<file path="config.mk">
export PLATFORM = asap7
export DESIGN_NAME = mips_multicycle_ctrl
export DESIGN_NICKNAME = d
export VERILOG_FILES = /design/src/rtl/mips_multicycle_ctrl.sv
export SDC_FILE = /design/constraint.sdc
export NUM_CORES = 1
export LEC_CHECK = 0
export BUFFER_PORTS_ARGS = -buffer_cell BUFx4_ASAP7_75t_R
export CAP_MARGIN = 20
export CELL_PAD_IN_SITES_DETAIL_PLACEMENT = 0
export CELL_PAD_IN_SITES_GLOBAL_PLACEMENT = 1
export CORE_ASPECT_RATIO = 1.2
export CORE_UTILIZATION = 38
export CORNER = WC
export DETAILED_ROUTE_END_ITERATION = 10
export PLACE_DENSITY_LB_ADDON = 0.25
export SYNTH_ARGS = -nofsm -noshare
export SYNTH_HDL_FRONTEND = slang
export SYNTH_SLANG_ARGS = --single-unit
</file>
<file path="constraint.sdc">
# times in ps, capacitances in fF
create_clock -name Clk -period 600 [get_ports Clk]
set_clock_uncertainty 20 [all_clocks]
set_input_delay 120 -clock Clk [delete_from_list [all_inputs] [get_ports Clk]]
set_output_delay 120 -clock Clk [all_outputs]
set_load 1 [all_outputs]
</file>
<file path="src/rtl/mips_multicycle_ctrl.sv">
// Main control FSM for the multicycle MIPS datapath: decodes Op/Funct, sequences
// fetch/decode/execute/memory/write-back and drives every mux select and load.
module mips_multicycle_ctrl #(
  parameter int MEM_WAIT = 2,
  parameter int STATE_W  = 8
) (
  input  logic               Clk,
  input  logic               Reset,
  input  logic [5:0]         Op,
  input  logic [5:0]         Funct,
  input  logic               ALU_ZERO,
  output logic [STATE_W-1:0] StateOut,
  output logic               PC_load,
  output logic               IR_load,
  output logic               MDR_load,
  output logic               A_load,
  output logic               B_load,
  output logic               ALUOut_load,
  output logic               PCWrite,
  output logic               BranchEq,
  output logic               BranchNe,
  output logic               wr,
  output logic               IorD,
  output logic               RegWrite,
  output logic               RegDst,
  output logic [1:0]         MemtoReg,
  output logic               ALUSrcA,
  output logic [1:0]         ALUSrcB,
  output logic [2:0]         ALUOp,
  output logic [1:0]         PCSource,
  output logic               Halted,
  output logic               Illegal
);

  typedef enum logic [3:0] {
    S_FETCH    = 4'd0,
    S_DECODE   = 4'd2,
    S_EXEC_R   = 4'd3,
    S_WB_R     = 4'd4,
    S_EXEC_I   = 4'd5,
    S_WB_I     = 4'd6,
    S_MEM_ADDR = 4'd7,
    S_MEM_RD   = 4'd8,
    S_MEM_WB   = 4'd9,
    S_MEM_WR   = 4'd10,
    S_BRANCH   = 4'd11,
    S_JUMP     = 4'd12,
    S_LUI_WB   = 4'd13,
    S_HALT     = 4'd14,
    S_ILLEGAL  = 4'd15
  } state_t;

  localparam logic [5:0] OP_RTYPE = 6'h00;
  localparam logic [5:0] OP_ADDI  = 6'h08;
  localparam logic [5:0] OP_LW    = 6'h23;
  localparam logic [5:0] OP_SW    = 6'h2B;
  localparam logic [5:0] OP_BEQ   = 6'h04;
  localparam logic [5:0] OP_BNE   = 6'h05;
  localparam logic [5:0] OP_J     = 6'h02;
  localparam logic [5:0] OP_LUI   = 6'h0F;

  localparam logic [5:0] FN_NOP   = 6'h00;
  localparam logic [5:0] FN_BREAK = 6'h0D;
  localparam logic [5:0] FN_ADD   = 6'h20;
  localparam logic [5:0] FN_SUB   = 6'h22;
  localparam logic [5:0] FN_AND   = 6'h24;
  localparam logic [5:0] FN_XOR   = 6'h26;

  localparam logic [2:0] ALU_ADD = 3'b000;
  localparam logic [2:0] ALU_SUB = 3'b001;
  localparam logic [2:0] ALU_AND = 3'b010;
  localparam logic [2:0] ALU_XOR = 3'b011;

  localparam logic [3:0] WAIT_LAST = 4'(MEM_WAIT);

  state_t     state_reg;
  state_t     dispatch;
  logic [3:0] wcnt_reg;
  logic       wait_done;

  assign wait_done = (wcnt_reg == WAIT_LAST);
  assign StateOut  = STATE_W'(state_reg);

  always_comb begin
    dispatch = S_ILLEGAL;
    case (Op)
      OP_RTYPE: begin
        case (Funct)
          FN_ADD, FN_SUB, FN_AND, FN_XOR: dispatch = S_EXEC_R;
          FN_NOP:                         dispatch = S_FETCH;
          FN_BREAK:                       dispatch = S_HALT;
          default:                        dispatch = S_ILLEGAL;
        endcase
      end
      OP_ADDI:        dispatch = S_EXEC_I;
      OP_LW, OP_SW:   dispatch = S_MEM_ADDR;
      OP_BEQ, OP_BNE: dispatch = S_BRANCH;
      OP_J:           dispatch = S_JUMP;
      OP_LUI:         dispatch = S_LUI_WB;
      default:        dispatch = S_ILLEGAL;
    endcase
  end

  // wcnt only advances inside a memory-wait state and is zero everywhere else.
  always_ff @(posedge Clk) begin
    if (Reset) begin
      state_reg <= S_FETCH;
      wcnt_reg  <= 4'd0;
    end else begin
      wcnt_reg <= 4'd0;
      case (state_reg)
        S_FETCH: begin
          if (wait_done) state_reg <= S_DECODE;
          else           wcnt_reg  <= wcnt_reg + 4'd1;
        end
        S_DECODE:   state_reg <= dispatch;
        S_EXEC_R:   state_reg <= S_WB_R;
        S_EXEC_I:   state_reg <= S_WB_I;
        S_MEM_ADDR: state_reg <= (Op == OP_SW) ? S_MEM_WR : S_MEM_RD;
        S_MEM_RD: begin
          if (wait_done) state_reg <= S_MEM_WB;
          else           wcnt_reg  <= wcnt_reg + 4'd1;
        end
        S_MEM_WR: begin
          if (wait_done) state_reg <= S_FETCH;
          else           wcnt_reg  <= wcnt_reg + 4'd1;
        end
        S_HALT:     state_reg <= S_HALT;
        default:    state_reg <= S_FETCH;
      endcase
    end
  end

  always_comb begin
    IR_load     = 1'b0;
    MDR_load    = 1'b0;
    A_load      = 1'b0;
    B_load      = 1'b0;
    ALUOut_load = 1'b0;
    PCWrite     = 1'b0;
    BranchEq    = 1'b0;
    BranchNe    = 1'b0;
    wr          = 1'b0;
    IorD        = 1'b0;
    RegWrite    = 1'b0;
    RegDst      = 1'b0;
    MemtoReg    = 2'b00;
    ALUSrcA     = 1'b0;
    ALUSrcB     = 2'b00;
    ALUOp       = ALU_ADD;
    PCSource    = 2'b00;
    Halted      = 1'b0;
    Illegal     = 1'b0;
    case (state_reg)
      S_FETCH: begin
        ALUSrcB = 2'b01;
        IR_load = wait_done;
        PCWrite = wait_done;
      end
      S_DECODE: begin
        A_load      = 1'b1;
        B_load      = 1'b1;
        ALUSrcB     = 2'b11;
        ALUOut_load = 1'b1;
      end
      S_EXEC_R: begin
        ALUSrcA     = 1'b1;
        ALUOut_load = 1'b1;
        case (Funct)
          FN_SUB:  ALUOp = ALU_SUB;
          FN_AND:  ALUOp = ALU_AND;
          FN_XOR:  ALUOp = ALU_XOR;
          default: ALUOp = ALU_ADD;
        endcase
      end
      S_WB_R: begin
        RegWrite = 1'b1;
        RegDst   = 1'b1;
      end
      S_EXEC_I, S_MEM_ADDR: begin
        ALUSrcA     = 1'b1;
        ALUSrcB     = 2'b10;
        ALUOut_load = 1'b1;
      end
      S_WB_I:   RegWrite = 1'b1;
      S_MEM_RD: begin
        IorD     = 1'b1;
        MDR_load = wait_done;
      end
      S_MEM_WB: begin
        RegWrite = 1'b1;
        MemtoReg = 2'b01;
      end
      S_MEM_WR: begin
        IorD = 1'b1;
        wr   = 1'b1;
      end
      S_BRANCH: begin
        ALUSrcA  = 1'b1;
        ALUOp    = ALU_SUB;
        PCSource = 2'b01;
        BranchEq = (Op == OP_BEQ);
        BranchNe = (Op == OP_BNE);
      end
      S_JUMP: begin
        PCWrite  = 1'b1;
        PCSource = 2'b10;
      end
      S_LUI_WB: begin
        RegWrite = 1'b1;
        MemtoReg = 2'b10;
      end
      S_HALT:    Halted  = 1'b1;
      S_ILLEGAL: Illegal = 1'b1;
      default:   ;
    endcase
    // Reset masks every write path immediately so an aborted access leaves no trace.
    if (Reset) begin
      IR_load     = 1'b0;
      MDR_load    = 1'b0;
      A_load      = 1'b0;
      B_load      = 1'b0;
      ALUOut_load = 1'b0;
      PCWrite     = 1'b0;
      BranchEq    = 1'b0;
      BranchNe    = 1'b0;
      wr          = 1'b0;
      RegWrite    = 1'b0;
    end
    PC_load = PCWrite | (BranchEq & ALU_ZERO) | (BranchNe & ~ALU_ZERO);
  end

endmodule

</file>
* Yosys cells after proc, flatten, opt, wreduce, memory -nomap -nowiden
Cells that the tools add are included.
Widths: inputs -> output; s select.
** Word-level totals
- Register bits after elaboration :: 8
- Bits of input ports :: 15
- Output and inout bits :: 33
- Word-level logic and storage cells :: 88
** Operators by class
- Add/sub/neg operators :: 1
- Equality and inequality tests :: 30
- Multiplexer cells :: 35
- Bitwise operators :: 6
- Reduce and logical (&&, ||, !) cells :: 14
** Operator list (number)
- $eq 6x6->1 const B :: 6
- $eq 4x4->1 const B :: 8
- $pmux 4 s8 :: 1
- $pmux 4 s6 :: 1
- $mux 1 :: 22
- $eq 6x4->1 const B :: 3
- $eq 4x3->1 const B :: 4
- $reduce_or 4->1 :: 4
- $eq 4x2->1 const B :: 3
- $eq 6x3->1 const B :: 2
- $logic_not 6->1 :: 2
- $mux 4 :: 3
- $pmux 2 s2 :: 3
- $pmux 2 s3 :: 2
- $pmux 4 s3 :: 1
- $reduce_or 2->1 :: 4
- $eq 6x2->1 const B :: 1
- $ne 2x2->1 const B :: 3
- $reduce_or 3->1 :: 2
- $add 4x1->4 const B :: 1
- $logic_not 4->1 :: 1
- $reduce_and 3->1 :: 1
- $and 1x1->1 :: 2
- $mux 2 :: 1
- other kinds (3) :: 5

* Logic depth before layout (Yosys ltp)
Gate-level depths: netlist of run 1.
- Word-level depth :: 6
- Depth in mapped cells :: 6
- Depth with buffers taken out :: 5

* Least setup slack after synthesis of run 1
Ideal clock, no wire load.
- Path kind :: reg-to-output
- Start :: register state_reg[3]
- End :: output port B_load
- Arrival :: 323.2 ps
- Required time :: 460.0 ps
- Slack :: 136.8 ps
- Stages on the path, launching flop included :: 7
- Buffers on the path :: 2
- Cell sequence :: DFFHQNx1 -> BUFx2 -> NAND2x1 -> OR3x1 -> OR2x2 -> INVx1 -> BUFx2
** Between the ends
- Longest elaborated chain between the ends :: 3
** RTL lines
- from (decl) :: line 76 : state_t state_reg;
- from (signal assigned) :: line 116 : S_DECODE: state_reg <= dispatch;
- from (signal assigned) :: line 119 : S_MEM_ADDR: state_reg <= (Op == OP_SW) ? S_MEM_WR : S_MEM_RD;
- $eq 4x2->1
- $mux 1 (2 in a row)
- to (decl) :: line 17 : output logic B_load,
No other way between the ends.

* Worst setup path after layout of run 1
- Start :: register state_reg[2]
- End :: output port MDR_load
** Between the ends
- Longest elaborated chain between the ends :: 3
** RTL lines
- $eq 4x4->1 :: line 154 : case (state_reg)
- $mux 1 :: line 154
- $mux 1 :: line 218 : if (Reset) begin
- to (decl) :: line 15 : output logic MDR_load,
No other way between the ends.

==> results of run 1 <==
==> Yosys cell counts, types with 4 or more instances <==
| cell | instances |
|---|---|
| DFFHQNx1 | 8 |
| AO21x1 | 10 |
| BUFx2 | 10 |
| AND4x1 | 10 |
| OA211x2 | 4 |
| OR2x2 | 4 |
| OR4x1 | 5 |
| NAND2x1 | 7 |
| AND3x1 | 17 |
| NOR2x1 | 7 |
| INVx1 | 13 |
| AND2x2 | 6 |
| OR3x1 | 7 |
==> metal layers <==
metal  global-route usage, %  up-vias  wire (um)
M4                      1.63       33         22
M7                         0        -          0
M2                      13.0      671        118
M1                         -      539          -
M3                      13.2       73        172
M6                         0        0          0
M5                      3.27        0         24
==> worst paths after layout <==
path,endpoint,slack (ps),cells past startpoint
worst max-delay path,MDR_load,23,6
worst min-delay path,state_reg[1],74,2
worst max register to register,state_reg[1],153,5
worst min register to register,wcnt_reg[0],87,1
==> placed cells by master (no fill, tap or decap), types with 3 or more instances in the layout <==
master | synthesis | layout
AOI211x1 | 3 | 3
OR4x1 | 5 | 5
XOR2x2 | 3 | 3
AND4x1 | 10 | 10
BUFx4 | 0 | 42
INVx1 | 13 | 13
TIELOx1 | 1 | 5
OR3x1 | 7 | 7
OA211x2 | 4 | 4
OA21x2 | 3 | 3
OR2x2 | 4 | 4
AO21x1 | 10 | 10
AND2x2 | 6 | 6
NAND2x1 | 7 | 7
DFFHQNx1 | 8 | 8
NOR2x1 | 7 | 7
AND3x1 | 17 | 17
BUFx2 | 10 | 5
==> where the power goes <==
| part | total [uW] | leakage, uW | switching, uW | internal, uW |
|---|---|---|---|---|
| Clock | 7.94 | 0.00283 | 3.97 | 3.97 |
| Combinational | 77.8 | 0.267 | 35.6 | 41.9 |
| Sequential | 29.2 | 0.0215 | 9.19 | 20.0 |
==> cells by family after synthesis <==
group                  count (synthesis)  share of synthesized area, %
AND/OR/NAND/NOR                       67                          44.7
XOR/XNOR                               4                          4.60
other                                  1                         0.313
flip-flops                             8                          16.7
buffers and inverters                 28                          13.7
AO/OA/AOI/OAI                         24                          20.0
==> critical path, cell delays in order, from the launching register on <==
cell and delay (ps):
DFFHQNx1 149, NAND2x1 29, AO21x1 47, OR2x2 47, NAND2x1 35, NOR2x1 30
BUFx4 44
==> stage by stage <==
| step | instance area [um2] | total power [uW] | worst slack [ps] |
|---|---|---|---|
| final | 19.1 | 115 | 23.0 |
| after global routing | 19.1 | 120 | 8.86 |
| after floorplan | 14.1 | 87.6 | 137 |
| after global placement | 18.9 | 107 | 71.5 |
| after detailed placement | 18.9 | 107 | 66.9 |
| after CTS | 19.1 | 115 | 24.4 |
==> layout make-up <==
class	instances	area, um2
Fill cell	212	16.2
Sequential cell	8	2.33
Multi-Input combinational cell	95	9.67
Timing Repair Buffer	44	4.43
Inverter	16	0.831
Tap cell	48	1.40
Tie cell	5	0.219
Clock buffer	3	0.219
==> key figures, run 1 <==
Critical path
  • Critical path type: reg2out
  • Critical Path RT: 460 ps
  • Worst endpoint data arrival time: 437 ps
  • Worst Setup SP: state_reg[2]
  • Reg-to-reg startpoint: state_reg[3]
  • Crit start category: register
  • Endpoint class of the critical path: primary output
  • CP Max Fanout: 15

Floorplan
  • Die area: 65.0 um2
  • Die height: 8.64 um
  • Number of top-level pins: 48
  • # rows: 24
  • Placeable Area: 35.3 um2
  • Die X: 7.53 um
  • Initial core utilization: 39.5%

Min path
  • Hold Startpoint: Reset
  • Worst hold path type: in2reg

CTS
  • Cts repair resizes: 0
  • Root Buffer: BUFx2
  • Latest clock arrival within the worst-skew pair: 55 ps
  • Sink Count: 8
  • Postcts setup bufs: 0
  • Longest Clk Path Bufs: 2
  • CTS tree: built
  • CTS clk-pin slew, worst paths: 24 ps
  • Hold_buf cts: 0
  • CTS HTree Levels: 1
  • CTS Buf Count: 3

Power and ir drop
  • Maximum VDD drop: 0.00295 V
  • LEAKAGE: 0.291 uW
  • Power Dens Cells: 6020 nW/um2

STA
  • Fin crit share: 96.2%
  • Hold WS: 73.8 ps
  • Fin crit period: 577 ps
  • Final setup viols: 0
  • Slew HR: 45.8%
  • Slew Limit Fails: 0
  • Worst-Margin Slew: 173 ps
  • RSZ-0062 raised after global routing: no
  • Hold Violations, Final: 0
  • Final TNS setup: 0 ps
  • Fmax: 1730 MHz

Final layout
  • Synth-to-Final Area Change: 36.9%
  • N_diodes: 0
  • Share of cells above drive strength 1: 41.5%
  • Nets: 188
  • Post-Route Utilization: 54.0%
  • Final non-filler cell total: 219

Synthesis
  • Synth area leader: DFFHQNx1
  • Syn Inst Count: 132
  • Largest cells by area after synthesis: DFFHQNx1, AND3x1, AND4x1
  • Avg Inst Size Synth: 0.106 um2
  • Synth Warn #: 1
  • Yosys reg bits: 8
  • Asr flop ratio synth: 0%
  • Sequential cell area fraction in the yosys report: 16.7%
  • Synth top area share: 16.7%
  • Most used DFF post-synth: DFFHQNx1
  • Post-Syn Area: 14.0 um2
  • Yosys cell types: 29

Route
  • Detailed Routing Iterations Pass 1: 2
  • Via density: 6.01
  • DRC viols: 0
  • Drt wl/cell: 1.54 um
  • Post-route ant nets: 0
  • Routed WL: 337 um
  • Routed vias: 1316
  • Initial DRC count: 38

Global routing
  • Largest net degree at the start of global routing: 16
  • Total track usage: 6.43%
  • Vias in the first global route: 1279
  • Grt ovf: 0
  • First-pass GRT wire length: 567 um

Run
  • Maxcap violations: 0

Place
  • DP Cell Count: 216
  • Port bufs: 42
  • Routability cong.: 0.509
  • Detailed placement HPWL: 282 um

Status
  • Outcome: completed
Note: power is estimated with default switching activity, not from simulation.
==> inputs of run 2 (changes only) <==
==> constraint.sdc (replaced) <==
# times in ps, capacitances in fF
create_clock -name Clk -period 600 [get_ports Clk]
set_clock_uncertainty 20 [all_clocks]
set_input_delay 30 -clock Clk [delete_from_list [all_inputs] [get_ports Clk]]
set_output_delay 30 -clock Clk [all_outputs]
set_load 1 [all_outputs]
==> run 2 against run 1 <==
Net effect:
- non-clock buffer count grew 1
- clock power grew 2.6%
- combinational power about the same
- critical path type unchanged
==> key figures, run 2 (synthesis results as in run 1) <==
Power and ir drop
  • Switching portion of total power: 42.5%
  • Comb power frac: 67.3%
  • Net switching power figure: 49.2 uW
  • Int Pwr: 66.2 uW
  • Maximum VDD drop: 0.00370 V
  • Share of power burned in registers: 25.6%
  • Clock share of power: 7.0%
  • Tot Pwr: 116 uW
  • LEAKAGE: 0.292 uW
  • Power Dens Cells: 6030 nW/um2

Floorplan
  • Placeable Area: 35.3 um2
  • Die height: 8.64 um
  • Initial core utilization: 39.5%
  • # rows: 24
  • Number of top-level pins: 48
  • Die area: 65.0 um2
  • Die X: 7.53 um

Critical path
  • CP Max Fanout: 15
  • Critical Path RT: 550 ps
  • R2r endpoint: state_reg[1]
  • Reg2Reg Depth: 5
  • CP bufs+invs: 1
  • Crit-path most repeated cell: NAND2x1
  • Crit-path slowest cell: DFFHQNx1
  • Endpoint class of the critical path: primary output
  • Worst endpoint data arrival time: 462 ps
  • R2R setup slack: 142 ps
  • Critical path's top delay family: flip-flops
  • Reg-to-reg startpoint: state_reg[0]
  • Critical path type: reg2out
  • Critical path, cell by cell: NAND2x1, AO21x1, OR2x2, NAND2x1, NOR2x1, BUFx4
  • Crit start category: register
  • Critical Path Max Stage Delay: 173 ps

STA
  • Final TNS setup: 0 ps
  • RSZ-0062 raised after global routing: no
  • Hold WS: 3.65 ps
  • Hold Violations, Final: 0
  • Slew Limit Fails: 0
  • Worst-Margin Slew: 225 ps
  • Fmax: 1950 MHz
  • Fin crit period: 512 ps
  • Fin crit share: 85.3%
  • Final setup viols: 0
  • Slew HR: 29.6%

Status
  • Outcome: completed

Final layout
  • Post-Route Utilization: 54.2%
  • Share of cells above drive strength 1: 41.9%
  • N_diodes: 0
  • Nets: 189
  • Most frequent cells in the layout: BUFx4, AND3x1, INVx1
  • Most common cell after layout, fill and taps aside: BUFx4
  • Seq. cell area: 2.33 um2
  • Area of the multi-input gates: 9.67 um2
  • Synth-to-Final Area Change: 37.4%
  • Filler instances: 225
  • Cell area after layout: 19.2 um2

CTS
  • Sink Count: 8
  • CTS tree: built
  • Cts repair resizes: 0
  • Postcts setup bufs: 0
  • Latest clock arrival within the worst-skew pair: 55 ps
  • CTS clk-pin slew, worst paths: 24 ps
  • Longest Clk Path Bufs: 2
  • Hold_buf cts: 1
  • Root Buffer: BUFx2
  • CTS HTree Levels: 1
  • CTS Buf Count: 3

Global routing
  • Largest net degree at the start of global routing: 16
  • First-pass GRT wire length: 572 um
  • Grt ovf: 0
  • Total track usage: 6.46%
  • Vias in the first global route: 1304

Place
  • Port bufs: 42
  • Routability cong.: 0.504
  • Cell area after placement: 18.9 um2
  • Detailed placement HPWL: 285 um

Min path
  • Worst Hold Endpoint: state_reg[1]
  • Worst hold path type: in2reg
  • Hold Startpoint: Reset
  • Min-Delay Path Depth: 3

Route
  • Post-route ant nets: 0
  • Routed vias: 1319
  • Drt wl/cell: 1.52 um
  • Routed WL: 334 um
  • DRC viols: 0
  • Via density: 6.00
  • Initial DRC count: 19
  • Detailed Routing Iterations Pass 1: 3

Run
  • Maxcap violations: 0
-- run 2: layout make-up --
type                    count  area share (%)
clock buffers               3            1.14
well taps                  48            7.30
flip-flops and latches      8            12.2
tie cells                   5            1.14
repair buffers             45            23.5
inverters                  16            4.33
multi-input cells          95            50.4
-- run 2: metrics by stage --
stage	cells	setup slack, ps
floorplan	136	223
global placement	216	149
detailed placement	216	143
CTS	220	88.6
global route	220	68.1
finish	220	88.2
-- run 2: how the worst max path moves through the flow --
| stage | start | endpoint | cells past startpoint |
|---|---|---|---|
| after global routing | state_reg[0] | MDR_load | 6 |
| after detailed placement | state_reg[0] | state_reg[1] | 5 |
| after floorplan | state_reg[0] | state_reg[1] | 6 |
| after global placement | state_reg[0] | state_reg[1] | 5 |
| final | state_reg[0] | MDR_load | 6 |
| after CTS | state_reg[0] | MDR_load | 6 |
-- run 2: metal layers --
metal	GRT usage [%]	up-vias	wire [um]
M7	0	-	0
M6	0	0	0
M5	2.90	0	22
M4	1.63	33	23
M3	13.5	75	171
M2	13.1	670	117
M1	-	541	-
-- run 2: worst register-to-register path, stage by stage (launching register included) --
cell,delay [ps]
DFFHQNx1,173
INVx8,34
OR4x1,66
OA211x2,65
OA211x2,57
AOI221x1,23
-- run 2: power groups by stage --
stage / clock network (uW) / logic, uW / registers (uW)
after floorplan: 0 / 62.5 / 25.1
after global placement: 0 / 77.2 / 30.0
after detailed placement: 0 / 77.4 / 30.0
after CTS: 8.10 / 77.9 / 29.6
after global routing: 8.45 / 81.3 / 30.3
final: 8.15 / 77.9 / 29.7
==> inputs of run 3 (changes only) <==
- CTS_BUF_LIST: unset -> BUFx16f_ASAP7_75t_R
==> run 3 against run 2 <==
Net effect:
- critical endpoint unchanged
- non-clock buffer count stayed put
- register-to-register slack better by 4 ps
- largest power group unchanged
- combinational power hardly changed
- count of clock-buffer cells in the layout stayed put
- global-route usage is 0.11 points higher
- first-iteration DRC count is 63% higher
- wire length is 3.3% higher
- die area stayed put
- critical path depth stayed put
- flip-flop and latch count stayed put
- worst setup slack better by 13 ps
- critical path type unchanged
- utilization is 2.1 points higher
==> key figures, run 3 (synthesis results as in run 1) <==
Status
  • Outcome: completed

Final layout
  • Post-Route Utilization: 56.4%
  • Share of cells above drive strength 1: 41.9%
  • Seq. cell area: 2.33 um2
  • Most frequent cells in the layout: BUFx4, AND3x1, INVx1
  • N_diodes: 0
  • Synth-to-Final Area Change: 42.7%
  • Filler instances: 215
  • Most common cell after layout, fill and taps aside: BUFx4
  • Area of the multi-input gates: 9.67 um2
  • Nets: 189

CTS
  • CTS Buf Count: 3
  • Hold_buf cts: 1
  • Cts repair resizes: 0
  • Latest clock arrival within the worst-skew pair: 48 ps
  • CTS tree: built
  • CTS HTree Levels: 1
  • Longest Clk Path Bufs: 2
  • Sink Count: 8
  • Postcts setup bufs: 0
  • CTS clk-pin slew, worst paths: 11 ps
  • Root Buffer: BUFx16f

Power and ir drop
  • Net switching power figure: 51.9 uW
  • Clock share of power: 23.6%
  • Comb power frac: 55.3%
  • LEAKAGE: 0.311 uW
  • Share of power burned in registers: 21.1%
  • Switching portion of total power: 36.7%
  • Maximum VDD drop: 0.00381 V
  • Int Pwr: 89.3 uW
  • Power Dens Cells: 7110 nW/um2

Place
  • Port bufs: 42
  • Detailed placement HPWL: 285 um
  • Routability cong.: 0.504

Critical path
  • Crit-path most repeated cell: NAND2x1
  • Crit-path slowest cell: DFFHQNx1
  • Critical path, cell by cell: NAND2x1, AO21x1, OR2x2, NAND2x1, NOR2x1, BUFx4
  • Critical Path RT: 550 ps
  • CP Max Fanout: 15
  • Critical Path Max Stage Delay: 167 ps
  • Endpoint class of the critical path: primary output
  • Critical path type: reg2out
  • Worst endpoint data arrival time: 449 ps
  • Crit start category: register

Run
  • Maxcap violations: 0

STA
  • Fin crit period: 499 ps
  • Slew Limit Fails: 0
  • Slew HR: 29.9%
  • Final TNS setup: 0 ps
  • Final setup viols: 0
  • Hold Violations, Final: 0
  • Fin crit share: 83.2%
  • Worst-Margin Slew: 224 ps
  • Fmax: 2000 MHz
  • RSZ-0062 raised after global routing: no

Route
  • Routed vias: 1337
  • Post-route ant nets: 0
  • Via density: 6.08
  • Routed WL: 345 um
  • DRC viols: 0
  • Drt wl/cell: 1.57 um
  • Detailed Routing Iterations Pass 1: 2
  • Initial DRC count: 31

Floorplan
  • Placeable Area: 35.3 um2
  • Die height: 8.64 um
  • Number of top-level pins: 48
  • # rows: 24
  • Initial core utilization: 39.5%
  • Die X: 7.53 um
  • Die area: 65.0 um2

Global routing
  • Largest net degree at the start of global routing: 16
  • Grt ovf: 0
  • First-pass GRT wire length: 580 um
  • Total track usage: 6.57%
  • Vias in the first global route: 1304

Min path
  • Worst hold path type: in2reg
==> run 3: cell types whose count changed in the layout (fill, tap and decap cells not counted) <==
cell,delta
BUFx16f,+3
BUFx2,-3
==> run 3: final timing paths <==
kind	startpoint	endpoint	slack, ps	cells after the start
worst max-delay path	state_reg[0]	MDR_load	101	6
worst min-delay path	Reset	state_reg[1]	16	3
worst max register to register	state_reg[0]	state_reg[1]	146	5
worst min register to register	wcnt_reg[0]	wcnt_reg[0]	88	1
==> run 3: final cells by class <==
cell class,count,area share [%]
clock buffer,3,4.83
inverter,16,4.17
multi-input combinational,95,48.5
sequential,8,11.7
tap,48,7.03
tie,5,1.10
timing repair buffer,45,22.6
==> run 3: layer usage <==
| layer | routed length (um) | part of all wire (%) | up-vias | GRT usage (%) |
|---|---|---|---|---|
| M1 | - | - | 541 | - |
| M2 | 117 | 34 | 682 | 13.2 |
| M3 | 178 | 52 | 81 | 13.8 |
| M4 | 26 | 7.5 | 33 | 1.76 |
| M5 | 22 | 6.4 | 0 | 2.90 |
| M6 | 0 | 0 | 0 | 0 |
| M7 | 0 | 0 | - | 0 |
==> run 3: metrics by stage <==
step	hold WS, ps	total power [uW]	setup slack [ps]	cells	instance area (um2)
2_1_floorplan	6.53	87.6	223	136	14.1
3_3_place_gp	44.3	107	149	216	18.9
3_5_place_dp	44.2	107	143	216	18.9
4_1_cts	16.2	141	102	220	19.9
5_1_grt	21.5	146	82.1	220	19.9
6_report	15.8	142	101	220	19.9
==> run 3: critical path, delay by kind of cell (launching register included) <==
kind | cells | cell delay (ps)
flops | 1 | 167
compound gates | 1 | 49
buf+inv | 1 | 44
simple gates | 4 | 139
==> run 3: power groups by stage <==
stage	Clock [uW]	Sequential, uW	Combinational (uW)
after detailed placement	0	30.0	77.4
final	33.4	29.9	78.2
after global placement	0	30.0	77.2
after floorplan	0	25.1	62.5
after CTS	33.3	29.8	78.2
after global routing	33.9	30.5	81.6
